### config.mk
export PLATFORM = ihp-sg13g2
export DESIGN_NAME = bfloat_accum
export DESIGN_NICKNAME = d
export VERILOG_FILES = /design/src/rtl/bfloat_pkg.sv /design/src/rtl/bfloat_add_reg.sv /design/src/rtl/bfloat_accum.sv
export SDC_FILE = /design/constraint.sdc
export NUM_CORES = 1
export LEC_CHECK = 0
export BUFFER_PORTS_ARGS = -buffer_cell sg13g2_buf_2
export CAP_MARGIN = 20
export CORE_MARGIN = 20
export CORE_UTILIZATION = 55
export CTS_CLUSTER_SIZE = 7
export DETAILED_ROUTE_END_ITERATION = 7
export PLACE_DENSITY = 0.79
export SYNTH_ARGS = -nofsm -noshare
export SYNTH_HDL_FRONTEND = slang
export SYNTH_SLANG_ARGS = --single-unit
export TNS_END_PERCENT = 5
### constraint.sdc
create_clock -name clk -period 6.2 [get_ports clk]
set_input_delay 0.31 -clock clk [delete_from_list [all_inputs] [get_ports clk]]
set_output_delay 0.31 -clock clk [all_outputs]
set_load 0.1 [all_outputs]
### src/rtl/bfloat_pkg.sv
// rtl/bfloat_pkg.sv - shared constants, FSM states and field helpers for the bfloat16 accumulator
// Purpose: bfloat16 constants, the accumulator state enum and sign/exp/man extractors.
// Ports: none (package).
package bfloat_pkg;

  localparam logic [15:0] BF16_ZERO    = 16'h0000;
  localparam logic [15:0] BF16_NAN     = 16'hFFFF;
  localparam logic [7:0]  BF16_EXP_MAX = 8'hFF;

  typedef enum logic [1:0] {
    S_RUN  = 2'd0,
    S_WAIT = 2'd1,
    S_OUT  = 2'd2
  } state_t;

  function automatic logic bf_sign(input logic [15:0] v);
    return v[15];
  endfunction

  function automatic logic [7:0] bf_exp(input logic [15:0] v);
    return v[14:7];
  endfunction

  function automatic logic [6:0] bf_man(input logic [15:0] v);
    return v[6:0];
  endfunction

endpackage

### src/rtl/bfloat_add_reg.sv
// rtl/bfloat_add_reg.sv - registered-input truncating bfloat16 adder, 1-cycle latency
// Purpose: captures operands a/b every clock, then forms their bfloat16 sum
//          combinationally from the captured values (truncating, no rounding).
// Ports:
//   clk  in   rising-edge clock
//   rst  in   asynchronous active-high reset, clears the operand registers
//   a    in   bfloat16 operand
//   b    in   bfloat16 operand
//   sum  out  bfloat16 sum of the operands captured on the previous edge
module bfloat_add_reg
  import bfloat_pkg::*;
(
  input  logic        clk,
  input  logic        rst,
  input  logic [15:0] a,
  input  logic [15:0] b,
  output logic [15:0] sum
);

  logic [15:0] r_a;
  logic [15:0] r_b;

  always_ff @(posedge clk or posedge rst) begin
    if (rst) begin
      r_a <= BF16_ZERO;
      r_b <= BF16_ZERO;
    end else begin
      r_a <= a;
      r_b <= b;
    end
  end

  // Order operands by magnitude so the subtract path never goes negative.
  logic        w_a_ge_b;
  logic [15:0] w_big;
  logic [15:0] w_small;
  logic [7:0]  w_e_big;
  logic [7:0]  w_diff;
  logic [7:0]  w_m_big;
  logic [7:0]  w_m_small;
  logic [8:0]  w_sum9;
  logic [7:0]  w_dif8;
  logic        w_same;

  assign w_a_ge_b  = (r_a[14:0] >= r_b[14:0]);
  assign w_big     = w_a_ge_b ? r_a : r_b;
  assign w_small   = w_a_ge_b ? r_b : r_a;
  assign w_e_big   = bf_exp(w_big);
  assign w_diff    = w_e_big - bf_exp(w_small);
  assign w_m_big   = {1'b1, bf_man(w_big)};
  // Alignment simply drops the bits shifted out.
  assign w_m_small = (w_diff > 8'd7) ? 8'd0 : ({1'b1, bf_man(w_small)} >> w_diff[2:0]);
  assign w_sum9    = {1'b0, w_m_big} + {1'b0, w_m_small};
  assign w_dif8    = w_m_big - w_m_small;
  assign w_same    = (bf_sign(w_big) == bf_sign(w_small));

  logic [2:0] w_lz;
  logic [6:0] w_man;

  always_comb begin
    sum   = BF16_ZERO;
    w_lz  = 3'd0;
    w_man = 7'd0;
    // Highest set bit wins because the scan runs upward.
    for (int i = 0; i < 8; i++) begin
      if (w_dif8[i]) w_lz = 3'(7 - i);
    end
    if (bf_exp(r_a) == BF16_EXP_MAX || bf_exp(r_b) == BF16_EXP_MAX) begin
      sum = BF16_NAN;
    end else if (bf_exp(r_a) == 8'd0) begin
      // Exponent 0 is treated as zero; subnormals are flushed.
      sum = r_b;
    end else if (bf_exp(r_b) == 8'd0) begin
      sum = r_a;
    end else if (w_same) begin
      if (w_sum9[8]) begin
        if (w_e_big == 8'hFE) sum = BF16_NAN;
        else sum = {bf_sign(w_big), w_e_big + 8'd1, w_sum9[7:1]};
      end else begin
        sum = {bf_sign(w_big), w_e_big, w_sum9[6:0]};
      end
    end else if (w_dif8 == 8'd0) begin
      sum = BF16_ZERO;
    end else if (w_e_big <= {5'd0, w_lz}) begin
      sum = BF16_ZERO;
    end else begin
      w_man = 7'(w_dif8 << w_lz);
      sum   = {bf_sign(w_big), w_e_big - {5'd0, w_lz}, w_man};
    end
  end

endmodule

### src/rtl/bfloat_accum.sv
// rtl/bfloat_accum.sv - streaming bfloat16 packet accumulator with result handshake
// Purpose: sums a packet of bfloat16 elements and presents sum and element count.
// Ports:
//   clk        in   rising-edge clock
//   rst        in   asynchronous active-high reset
//   in_valid   in   in_data/in_last valid
//   in_ready   out  element accepted this cycle when in_valid
//   in_data    in   bfloat16 element
//   in_last    in   element is last of packet
//   out_valid  out  out_data/out_count valid
//   out_ready  in   consumer accepts result
//   out_data   out  bfloat16 packet sum
//   out_count  out  elements in packet, saturating
module bfloat_accum
  import bfloat_pkg::*;
#(
  parameter int CNT_W = 8
) (
  input  logic             clk,
  input  logic             rst,
  input  logic             in_valid,
  output logic             in_ready,
  input  logic [15:0]      in_data,
  input  logic             in_last,
  output logic             out_valid,
  input  logic             out_ready,
  output logic [15:0]      out_data,
  output logic [CNT_W-1:0] out_count
);

  state_t           r_state;
  state_t           w_next;
  logic [15:0]      r_acc;
  logic [CNT_W-1:0] r_cnt;
  logic             r_last;
  logic [15:0]      w_sum;
  logic             w_xfer;

  // Operands are captured every edge; only the transfer-edge capture is
  // consumed, because S_WAIT always follows a transfer directly.
  bfloat_add_reg u_add (
    .clk (clk),
    .rst (rst),
    .a   (in_data),
    .b   (r_acc),
    .sum (w_sum)
  );

  assign w_xfer    = in_valid && in_ready;
  assign out_data  = r_acc;
  assign out_count = r_cnt;

  always_comb begin
    w_next    = r_state;
    in_ready  = 1'b0;
    out_valid = 1'b0;
    case (r_state)
      S_RUN: begin
        in_ready = 1'b1;
        if (in_valid) w_next = S_WAIT;
      end
      S_WAIT: begin
        w_next = r_last ? S_OUT : S_RUN;
      end
      S_OUT: begin
        out_valid = 1'b1;
        if (out_ready) w_next = S_RUN;
      end
      default: w_next = S_RUN;
    endcase
  end

  always_ff @(posedge clk or posedge rst) begin
    if (rst) begin
      r_state <= S_RUN;
      r_acc   <= BF16_ZERO;
      r_cnt   <= '0;
      r_last  <= 1'b0;
    end else begin
      r_state <= w_next;
      case (r_state)
        S_RUN: begin
          if (w_xfer) begin
            r_last <= in_last;
            if (r_cnt != '1) r_cnt <= r_cnt + 1'b1;
          end
        end
        S_WAIT: r_acc <= w_sum;
        S_OUT: begin
          if (out_ready) begin
            r_acc <= BF16_ZERO;
            r_cnt <= '0;
          end
        end
        default: ;
      endcase
    end
  end

endmodule

# Word-level counts from Yosys, hierarchy flattened

Cells that the tools add are included.

Register bits after elaboration: 59
Input port bits: 21
Output and inout port bits: 26
Logic and storage cells: 71

Add/subtract/negate cells: 6
Magnitude comparators: 3
Equality and inequality tests: 11
Shifts and indexed selects: 2
Multiplexer cells: 31
Reduce and logical (&&, ||, !) cells: 12

Operators by type and width:

| kind                                                                            | count |
|---|---|
| 16-bit two-way mux                                                              | 11 |
| 8-bit two-way mux                                                               | 4 |
| 16-bit one-hot mux with 2 select lines                                          | 1 |
| 8-bit equality test, second input constant                                      | 3 |
| 8-bit logical NOT                                                               | 3 |
| 3-bit two-way mux                                                               | 8 |
| 8-bit by 1-bit adder with 8-bit output, second input constant                   | 2 |
| 8-bit one-hot mux with 2 select lines                                           | 1 |
| 8-bit subtractor                                                                | 2 |
| 15-bit greater-or-equal comparator                                              | 1 |
| 8-bit by 8-bit adder with 9-bit output                                          | 1 |
| 8-bit by 3-bit greater-than comparator with 1-bit output, second input constant | 1 |
| 8-bit by 3-bit less-or-equal comparator with 1-bit output                       | 1 |
| 2-bit != test, second input constant                                            | 4 |
| 8-bit != test, second input constant                                            | 1 |
| 8-bit by 3-bit << shifter with 7-bit output                                     | 1 |
| 8-bit by 3-bit >> shifter with 8-bit output                                     | 1 |
| 8-bit by 3-bit subtractor with 8-bit output                                     | 1 |
| 2-bit two-way mux                                                               | 3 |
| 2-bit one-hot mux with 3 select lines                                           | 1 |
| 2-bit AND reduction                                                             | 3 |
| 4-bit AND reduction                                                             | 1 |
| 2-bit nonzero test                                                              | 2 |
| 2-bit by 1-bit equality test with 1-bit output, second input constant           | 1 |
| 6 further kinds                                                                 | 7 |

# Depth between registers and ports, before layout

Gate-level depths: netlist of run 1.

Word-level depth: 22
Gate-level depth with buffers: 29
Depth with buffers taken out: 19

# Cells and area by module

From an unflattened synthesis of run 1, not the netlist that was laid out.

Cell total of the unflattened synthesis: 979
Area total of the unflattened synthesis: 12287.8 um^2

By module, submodules not included:

| module         | times used | cells an instance | area an instance (um^2) | seq. area each (um^2) |
|---|---|---|---|---|
| bfloat_add_reg | 1          | 855               | 10047.7                 | 1567.6 |
| bfloat_accum   | 1          | 124               | 2240.1                  | 1322.7 |

# Worst setup path after synthesis of run 1

Ideal clock, no wire load.

Kind: register to register
Start: register u_add.r_b[7]
End: register r_acc[12], in the netlist out_data[12]
Setup time: 0.126 ns
Arrival: 3.253 ns
Required time: 6.074 ns
Path slack: 2.821 ns
Stages on the path, launching flop included: 29
Path buffers: 9
Period minus slack after synthesis: 3.379 ns
Path through: dfrbpq_1 buf_16 xor2_1 buf_4 nor2_2 nand4_1 buf_4 a21oi_2 a221oi_1 buf_4 buf_4 buf_4 buf_2 mux2_1 nor3_1 a22oi_1 a221oi_1 a221oi_1 or2_1 a21oi_1 o21ai_1 buf_1 nand3b_1 buf_2 nor3_1 xor2_1 a21oi_1 mux2_1 nor3_2

Longest elaborated chain between the ends: 22
Elaborated cells between the ends (all ways): 35
Those cells by class: add/sub (5); order compare (3); eq/ne (3); shift (1); mux (20); reduce/logical (3)

Ends and longest elaborated chain:

| what                                                                                                                     | RTL line                                   | RTL |
|---|---|---|
| start, declared                                                                                                          | bfloat_add_reg.sv:21                       | `logic [15:0] r_b;` |
| start signal, assigned                                                                                                   | bfloat_add_reg.sv:26                       | `r_b <= BF16_ZERO;` |
| start signal, assigned                                                                                                   | bfloat_add_reg.sv:29                       | `r_b <= b;` |
| 15-bit greater-or-equal comparator                                                                                       | bfloat_add_reg.sv:45                       | `assign w_a_ge_b = (r_a[14:0] >= r_b[14:0]);` |
| 16-bit two-way mux, on equally long branches                                                                             | bfloat_add_reg.sv:46, bfloat_add_reg.sv:47 |  |
| 8-bit subtractor                                                                                                         | bfloat_add_reg.sv:49                       | `assign w_diff = w_e_big - bf_exp(w_small);` |
| 8-bit by 3-bit greater-than comparator with 1-bit output or 8-bit by 3-bit >> shifter with 8-bit output (tied branches)  | bfloat_add_reg.sv:52                       | `assign w_m_small = (w_diff > 8'd7) ? 8'd0 : ({1'b1, bf_man(w_small)} >> w_diff[2:0]);` |
| 8-bit two-way mux                                                                                                        | bfloat_add_reg.sv:52                       |  |
| 8-bit subtractor                                                                                                         | bfloat_add_reg.sv:54                       | `assign w_dif8 = w_m_big - w_m_small;` |
| 3-bit two-way mux (8 in series)                                                                                          | bfloat_add_reg.sv:66                       | `if (w_dif8[i]) w_lz = 3'(7 - i);` |
| 8-bit by 3-bit subtractor with 8-bit output or 8-bit by 3-bit less-or-equal comparator with 1-bit output (tied branches) | bfloat_add_reg.sv:88, bfloat_add_reg.sv:84 |  |
| 16-bit two-way mux                                                                                                       | bfloat_add_reg.sv:84                       | `end else if (w_e_big <= {5'd0, w_lz}) begin` |
| 16-bit two-way mux                                                                                                       | bfloat_add_reg.sv:82                       | `end else if (w_dif8 == 8'd0) begin` |
| 16-bit two-way mux                                                                                                       | bfloat_add_reg.sv:75                       | `end else if (w_same) begin` |
| 16-bit two-way mux                                                                                                       | bfloat_add_reg.sv:73                       | `end else if (bf_exp(r_b) == 8'd0) begin` |
| 16-bit two-way mux                                                                                                       | bfloat_add_reg.sv:70                       | `end else if (bf_exp(r_a) == 8'd0) begin` |
| 16-bit two-way mux (*)                                                                                                   | bfloat_add_reg.sv:68                       | `if (bf_exp(r_a) == BF16_EXP_MAX \|\| bf_exp(r_b) == BF16_EXP_MAX) begin` |
| 16-bit one-hot mux with 2 select lines (*)                                                                               | bfloat_accum.sv:81                         | `case (r_state)` |
| end signal, assigned                                                                                                     | bfloat_accum.sv:88                         | `S_WAIT: r_acc <= w_sum;` |
| end, declared                                                                                                            | bfloat_accum.sv:33                         | `logic [15:0] r_acc;` |

Every way passes the cells marked *; elsewhere a longest branch is shown, timed or not.
A chain may end at the register's enable or synchronous reset.

# Worst setup path in the final report of run 1

Start: register u_add.r_a[9]
End: register r_acc[11], in the netlist out_data[11]

Longest elaborated chain between the ends: 22
Elaborated cells between the ends (all ways): 35
Those cells by class: add/sub (5); order compare (3); eq/ne (3); shift (1); mux (20); reduce/logical (3)

Ends and longest elaborated chain:

| what                                                                                                                     | RTL line                                   | RTL |
|---|---|---|
| start, declared                                                                                                          | bfloat_add_reg.sv:20                       | `logic [15:0] r_a;` |
| start signal, assigned                                                                                                   | bfloat_add_reg.sv:25                       | `r_a <= BF16_ZERO;` |
| start signal, assigned                                                                                                   | bfloat_add_reg.sv:28                       | `r_a <= a;` |
| 15-bit greater-or-equal comparator                                                                                       | bfloat_add_reg.sv:45                       |  |
| 16-bit two-way mux, on equally long branches                                                                             | bfloat_add_reg.sv:46, bfloat_add_reg.sv:47 |  |
| 8-bit subtractor                                                                                                         | bfloat_add_reg.sv:49                       |  |
| 8-bit by 3-bit greater-than comparator with 1-bit output or 8-bit by 3-bit >> shifter with 8-bit output (tied branches)  | bfloat_add_reg.sv:52                       |  |
| 8-bit two-way mux                                                                                                        | bfloat_add_reg.sv:52                       |  |
| 8-bit subtractor                                                                                                         | bfloat_add_reg.sv:54                       |  |
| 3-bit two-way mux (8 in series)                                                                                          | bfloat_add_reg.sv:66                       |  |
| 8-bit by 3-bit subtractor with 8-bit output or 8-bit by 3-bit less-or-equal comparator with 1-bit output (tied branches) | bfloat_add_reg.sv:88, bfloat_add_reg.sv:84 |  |
| 16-bit two-way mux                                                                                                       | bfloat_add_reg.sv:84                       |  |
| 16-bit two-way mux                                                                                                       | bfloat_add_reg.sv:82                       |  |
| 16-bit two-way mux                                                                                                       | bfloat_add_reg.sv:75                       |  |
| 16-bit two-way mux                                                                                                       | bfloat_add_reg.sv:73                       |  |
| 16-bit two-way mux                                                                                                       | bfloat_add_reg.sv:70                       |  |
| 16-bit two-way mux (*)                                                                                                   | bfloat_add_reg.sv:68                       |  |
| 16-bit one-hot mux with 2 select lines (*)                                                                               | bfloat_accum.sv:81                         |  |

Marks and branches as above.

==> summary.md, run 1 <==
| Metric | Value |
|---|---|
| Slew margin rel. | 79.25% |
| CP Data Required Time | 6.36 ns |
| Number of I/O port buffers | 46 |
| Final Critical Period | 5.024 ns |
| Hold Buf Count CTS | 0 |
| Layout Nets | 948 |
| Largest net degree at the start of global routing | 17 |
| Die area | 0.03429 sq mm |
| Final wirelength | 26,820 um |
| Synth area leader | dfrbpq_1 |
| Via-to-Cell Ratio | 7.361 |
| Clk sinks | 59 |
| Final Hold Violating Endpoints | 0 |
| Post-CTS sizing | 0 |
| FF+latch count, synth | 59 |
| Setup Skew | 0.009674 ns |
| Int Power | 0.001862 W |
| Most used cell along the critical path | buf_1 |
| Worst-path clk slew | 0.03 ns |
| CP Buf/Inv Count | 5 |
| Max Transition Viols Final | 0 |
| Antenna violations before repair | 0 |
| First-pass GRT wire length | 41,980 um |
| Std cell rows | 37 |
| CP peak stage delay | 0.44 ns |
| DR DRC count | 0 |
| Synth-to-Final Area Change | 5.337% |
| Status | finished, violations left |
| CP max-delay cell | a221oi_1 |
| Failing checks | fanout limit |
| Fmax | 199.1 MHz |
| Detail Placement HPWL | 21,240 um |
| Most frequent cells in the layout | nor2_1 (85), o21ai_1 (82), a21oi_1 (80) |
| Setup bufs post-CTS | 0 |
| IO Count | 47 |
| Number of warnings issued by yosys | 1 |
| Syn_nets | 926 |
| Worst slew pin tran | 0.5203 ns |
| Hold Path Class | input port to flop |
| Total grt overflow | 0 |
| Post-DRT Antenna Nets | 0 |
| Sw Pwr | 0.001735 W |
| Sequence of cells on the critical path | xor2_1, nor2_1, nand4_1, a21oi_2, a221oi_1, buf_1, buf_1, buf_1, mux4_1, and3_1, o21ai_1, nand4_1, a21o_1, a221oi_1, nor2_2, o21ai_1, a221oi_1, buf_1, buf_1, nand2b_1, a22oi_1, nand3b_1, and4_1, nor4_2 |
| Gate Count Post-Synth | 905 |
| Part of the power in registers | 22.1% |
| Vias in the first global route | 6,432 |
| Clock network power share | 14.8% |
| Setup tns final | 0 ns |
| Count of cell types in the netlist | 41 |
| DR WL/cell | 28.84 um |
| Fin crit share | 81.03% |
| Initial Util | 57.18% |
| Ys flop type | dfrbpq_1 |
| CTS HTree Levels | 4 |
| Pins over their fanout limit | 1 |
| Largest buffer count on any clock path | 2 |
| RSZ-0062 raised after global routing | no |
| Worst setup SP type | flop |
| GRT Util Overall | 10.56% |
| Setup crit end kind | flop |
| Switching share of power | 48.22% |
| Commonest non-fill, non-tap cell in the layout | nor2_1 |
| CTS tree | done |
| Power Density | 294.6 mW/mm^2 |
| Peak supply drop | 4653 uV |
| LEAKAGE | 567.5 nW |
| Die width | 185.2 um |
| Area contributors post-synth | dfrbpq_1 (25%), o21ai_1 (6.4%), a21oi_1 (6.3%) |
| Core footprint | 0.02027 sq mm |
| Clk root buf | buf_8 |
| Setup CP Type | flop to flop |
| First DRT Iteration DRCs | 510 |
| Mapped cell area | 0.01159 sq mm |
| Hold slack final | 0.09948 ns |
| Final Util | 60.23% |
| TritonRoute pass-1 iters | 5 |
| Worst path top cell family by delay | compound AO/OA/AOI/OAI gates |
| Combinational Power Share | 63.1% |
| TritonCTS Buffers | 17 |
| Max cap viols | 0 |
| GP Congestion | 0.5378 |
| Worst Path Max Fanout | 8 |
| Tapcells | 0 |
| Fillers | 1,119 |
| Share of layout cells above drive strength 1 | 9.677% |
| Via count | 6,846 |
| Clock latency on the worst-skew pair | 0.30 ns |
| Yosys top cell area share | 24.94% |
| CP arrival | 5.18 ns |
| Synthesized area per cell | 12.81 sq um |
| Final setup viols | 0 |
| N_diodes | 0 |
| Post-synthesis sequential area ratio | 24.94% |
| Chip height | 185.2 um |
==> worst reg2reg max path, stage delays in order (launching register included) <==
cell      delay (ns)
dfrbpq_1        0.25
xor2_1          0.34
nor2_1          0.10
nand4_1         0.11
a21oi_2         0.05
a221oi_1        0.44
buf_1           0.31
buf_1           0.21
buf_1           0.21
mux4_1          0.18
and3_1          0.11
o21ai_1         0.13
nand4_1         0.17
a21o_1          0.15
a221oi_1        0.28
nor2_2          0.15
o21ai_1         0.25
a221oi_1        0.26
buf_1           0.19
buf_1           0.17
nand2b_1        0.14
a22oi_1         0.22
nand3b_1        0.16
and4_1          0.14
nor4_2          0.12
==> metrics by stage <==
stage,setup slack (ns),cell area [sq um],std cells,power (W)
final,1.176,12210,930,0.003598
after global routing,0.8415,12210,930,0.003818
after CTS,1.305,12210,930,0.003555
after detailed placement,1.347,11430,908,0.003003
after global placement,1.611,11430,908,0.002997
after floorplan,2.821,11590,905,0.002653
==> final timing paths <==
path	start	end	slack, ns	depth (start not counted)
max	u_add.r_a[9]	out_data[11]	1.18	24
min	in_data[1]	u_add.r_a[1]	0.1	1
max reg2reg	u_add.r_a[9]	out_data[11]	1.18	24
min reg2reg	out_data[3]	u_add.r_b[3]	0.22	0
max in group asynchronous	rst	out_data[4]	5.15	5
min in group asynchronous	rst	u_add.r_b[13]	0.33	2
==> per-layer routing <==
layer   GRT usage (%)  wire length (um)  vias to the layer above
Metal5              0               102                        -
Metal4         0.7661              2527                       14
Metal3          17.00             12010                      389
Metal2          25.51             12180                     3156
Metal1              -                 -                     3287
==> registers in the layout (all words and copies together) (netlist names) <==
signal / cells
out_count: 8
out_data: 16
r_last: 1
r_state: 2
u_add.r_a: 16
u_add.r_b: 16
==> cell families (layout without fill, tap and decap cells) <==
logic type | count (synthesis) | in the layout | synth area share (%)
compound gates | 251 | 251 | 22.77
flops | 59 | 59 | 24.94
simple gates | 394 | 394 | 30.95
buf+inv | 130 | 155 | 9.893
xor+xnor | 39 | 39 | 4.884
mux | 32 | 32 | 6.574
==> power groups by stage <==
stage,clock (W),sequential [W],combinational [W]
finish,0.000534,0.000795,0.00227
global route,0.000555,0.000810,0.00245
CTS,0.000538,0.000795,0.00222
detailed placement,0,0.000798,0.00221
global placement,0,0.000795,0.00220
floorplan,0,0.000945,0.00171
==> synth_stat cells (4+ instances only) <==
master,number
nor3_2,4
a21oi_1,80
nand4_1,18
a21oi_2,7
a21o_1,19
a22oi_1,24
a221oi_1,38
nand3b_1,16
nor2b_1,24
inv_1,33
xor2_1,15
nor2b_2,4
nand2_1,73
o21ai_1,82
and2_1,25
or4_1,4
dfrbpq_1,59
buf_2,16
buf_4,15
nand3_1,38
nor2_1,85
or3_1,8
nor4_1,8
nand2b_1,27
mux2_1,22
xnor2_1,24
nor3_1,22
and3_1,6
mux4_1,9
or2_1,18
and4_1,5
buf_1,60
==> final cells by class <==
type,count,area (sq um),area share [%]
clock buffer,17,749.3,6.137
clock inverter,5,27.22,0.2229
inverter,34,186.9,1.530
multi-input combinational,716,7555,61.87
sequential,59,2890,23.67
timing repair buffer,99,802.0,6.568
No activity file was read; power rests on OpenSTA's default activity.
==> inputs of run 2 (changes only) <==
Settings changed: PLACE_DENSITY 0.79 to 0.82.
Clock period 6.2 ns to 4.55 ns, I/O delays scaled along.
==> run 2 against run 1 <==
Net effect: the flow still finishes with violations (fanout limit); critical endpoint is now out_data[5]; clock power rose by 38%; register-to-register slack got worse by 0.94 ns; cell area rose by 2.7%; combinational power rose by 41%; via count rose by 4.1%; setup slack got worse by 0.94 ns; utilization rose by 1.6 points.
==> summary.md, run 2 (synthesis results as in run 1) <==
| Metric | Value |
|---|---|
| RSZ-0062 raised after global routing | yes |
| Detail Placement HPWL | 21,370 um (+0.62%) |
| CP Capture Point | out_data[5] |
| Tapcells | 0 (unchanged) |
| Final Util | 61.88% (+1.6 points) |
| Slew margin rel. | 83.01% (+3.8 points) |
| Hold slack final | 0.02221 ns (-0.07727 ns) |
| Largest buffer count on any clock path | 2 (unchanged) |
| Synth-to-Final Area Change | 8.218% |
| Worst slew pin tran | 0.4260 ns (-0.09430 ns) |
| GRT Util Overall | 10.61% (+0.052 points) |
| Fmax | 231.6 MHz (+16%) |
| Final setup viols | 0 (unchanged) |
| TritonRoute pass-1 iters | 5 (unchanged) |
| Die width | 185.2 um (unchanged) |
| Most frequent cells in the layout | nor2_1 (84), o21ai_1 (82), a21oi_1 (80) |
| Fillers | 1,068 (-4.6%) |
| RR Endpoint | out_data[5] |
| Reg2reg path depth | 24 (unchanged) |
| CP arrival | 4.48 ns (-0.70 ns) |
| Via count | 7,126 (+4.1%) |
| Worst-path clk slew | 0.03 ns (about the same) |
| CP Data Required Time | 4.71 ns (-1.65 ns) |
| TritonCTS Buffers | 17 (unchanged) |
| Commonest non-fill, non-tap cell in the layout | nor2_1 |
| Initial Util | 57.18% (unchanged) |
| Post-DRT Antenna Nets | 0 (unchanged) |
| R2r startpoint | u_add.r_a[8] |
| Via-to-Cell Ratio | 7.438 (+1.0%) |
| Layout Nets | 976 (+3.0%) |
| Fin crit share | 94.89% (+14 points) |
| Chip height | 185.2 um (unchanged) |
| Share of layout cells above drive strength 1 | 10.02% (+0.34 points) |
| DR DRC count | 0 (unchanged) |
| N_diodes | 0 (unchanged) |
| Final Hold Violating Endpoints | 0 (unchanged) |
| Peak supply drop | 5977 uV (+28%) |
| Number of I/O port buffers | 46 (unchanged) |
| Max cap viols | 0 (unchanged) |
| Vias in the first global route | 6,477 (+0.70%) |
| Max Transition Viols Final | 0 (unchanged) |
| Hold Path Class | input port to flop |
| Clock latency on the worst-skew pair | 0.30 ns (about the same) |
| Power Density | 399.8 mW/mm^2 (+36%) |
| Pins over their fanout limit | 1 (unchanged) |
| Total grt overflow | 0 (unchanged) |
| LEAKAGE | 557.8 nW (-1.7%) |
| Failing checks | fanout limit |
| Clk sinks | 59 (unchanged) |
| DR WL/cell | 29.14 um (+1.0%) |
| Antenna violations before repair | 0 (unchanged) |
| Final wirelength | 27,920 um (+4.1%) |
| Setup crit end kind | flop |
| IO Count | 47 (unchanged) |
| Std cell rows | 37 (unchanged) |
| Setup CP Type | flop to flop |
| Die area | 0.03429 sq mm (unchanged) |
| Worst setup SP type | flop |
| Clk root buf | buf_8 |
| Setup Skew | 0.01058 ns (+0.0009061 ns) |
| GP Congestion | 0.5309 (-1.3%) |
| R2r setup slk | 0.23 ns (-0.94 ns) |
| First DRT Iteration DRCs | 598 (+17%) |
| First-pass GRT wire length | 42,080 um (+0.24%) |
| Largest net degree at the start of global routing | 17 (unchanged) |
| CTS tree | done |
| Core footprint | 0.02027 sq mm (unchanged) |
| CTS HTree Levels | 4 (unchanged) |
| Worst Path Max Fanout | 8 (unchanged) |
| Final Critical Period | 4.318 ns (-0.7061 ns) |
| Status | finished, violations left |
| Origin of the worst setup path | u_add.r_a[8] |
[run 2: per-stage QoR]
stage | power [W] | instance area (sq um) | std cells | worst slack [ns] | TNS, ns
5_1_grt | 0.005285 | 12540 | 958 | -0.05972 | -0.1210
2_1_floorplan | 0.003615 | 11590 | 905 | 1.171 | 0
3_5_place_dp | 0.004123 | 11470 | 913 | 0.2820 | 0
6_report | 0.005016 | 12540 | 958 | 0.2323 | 0
3_3_place_gp | 0.004092 | 11470 | 913 | 0.4532 | 0
4_1_cts | 0.004874 | 12250 | 935 | 0.2597 | 0
[run 2: cell type report]
type	instances	area (sq um)	area share (%)
timing repair buffer	127	1132	9.025
sequential	59	2890	23.04
multi-input combinational	716	7559	60.25
inverter	34	186.9	1.490
clock buffer	17	749.3	5.973
clock inverter	5	27.22	0.2170
[run 2: worst min path at each step]
stage	cells after the start	end	slack [ns]	start
after floorplan	0	u_add.r_a[0]	0.26	in_data[0]
after global placement	0	u_add.r_b[14]	0.21	out_data[14]
after detailed placement	0	u_add.r_b[14]	0.21	out_data[14]
after CTS	1	u_add.r_a[13]	0.005	in_data[13]
after global routing	1	u_add.r_a[3]	0.006	in_data[3]
final	1	u_add.r_a[3]	0.02	in_data[3]
[run 2: critical path, cell delays in order (launching register included)]
cell and delay, ns:
dfrbpq_1 0.29, xor2_1 0.27, nor2_2 0.10, nand4_1 0.09
a21oi_2 0.05, a221oi_1 0.29, buf_1 0.19, buf_2 0.17
buf_1 0.18, mux4_1 0.18, mux2_1 0.15, a221oi_1 0.15
or3_1 0.18, nand2_2 0.08, a221oi_1 0.27, nor2_2 0.14
o21ai_1 0.24, a221oi_1 0.18, buf_1 0.15, buf_1 0.14
mux2_1 0.16, nand3_1 0.13, nor2_1 0.15, a221oi_1 0.13
o21ai_1 0.11
[run 2: layer usage]
layer / track usage, % / wire length, um / share of wire [%] / up-vias
Metal1: - / - / - / 3344
Metal2: 26.32 / 12910 / 46 / 3306
Metal3: 16.53 / 12220 / 44 / 472
Metal4: 0.7925 / 2754 / 9.9 / 4
Metal5: 0 / 37 / 0.13 / -
[run 2: repair_timing]
action,4_1_cts,5_1_grt
gates resized for setup,0,1
hold endpoints to repair,0,13
setup endpoints to repair,0,13
hold buffers,0,13
setup buffers,0,10
[run 2: where the power goes]
part | switching [W] | internal, W
Clock | 0.000208 | 0.000528
Combinational | 0.00208 | 0.00111
Sequential | 0.000153 | 0.000937
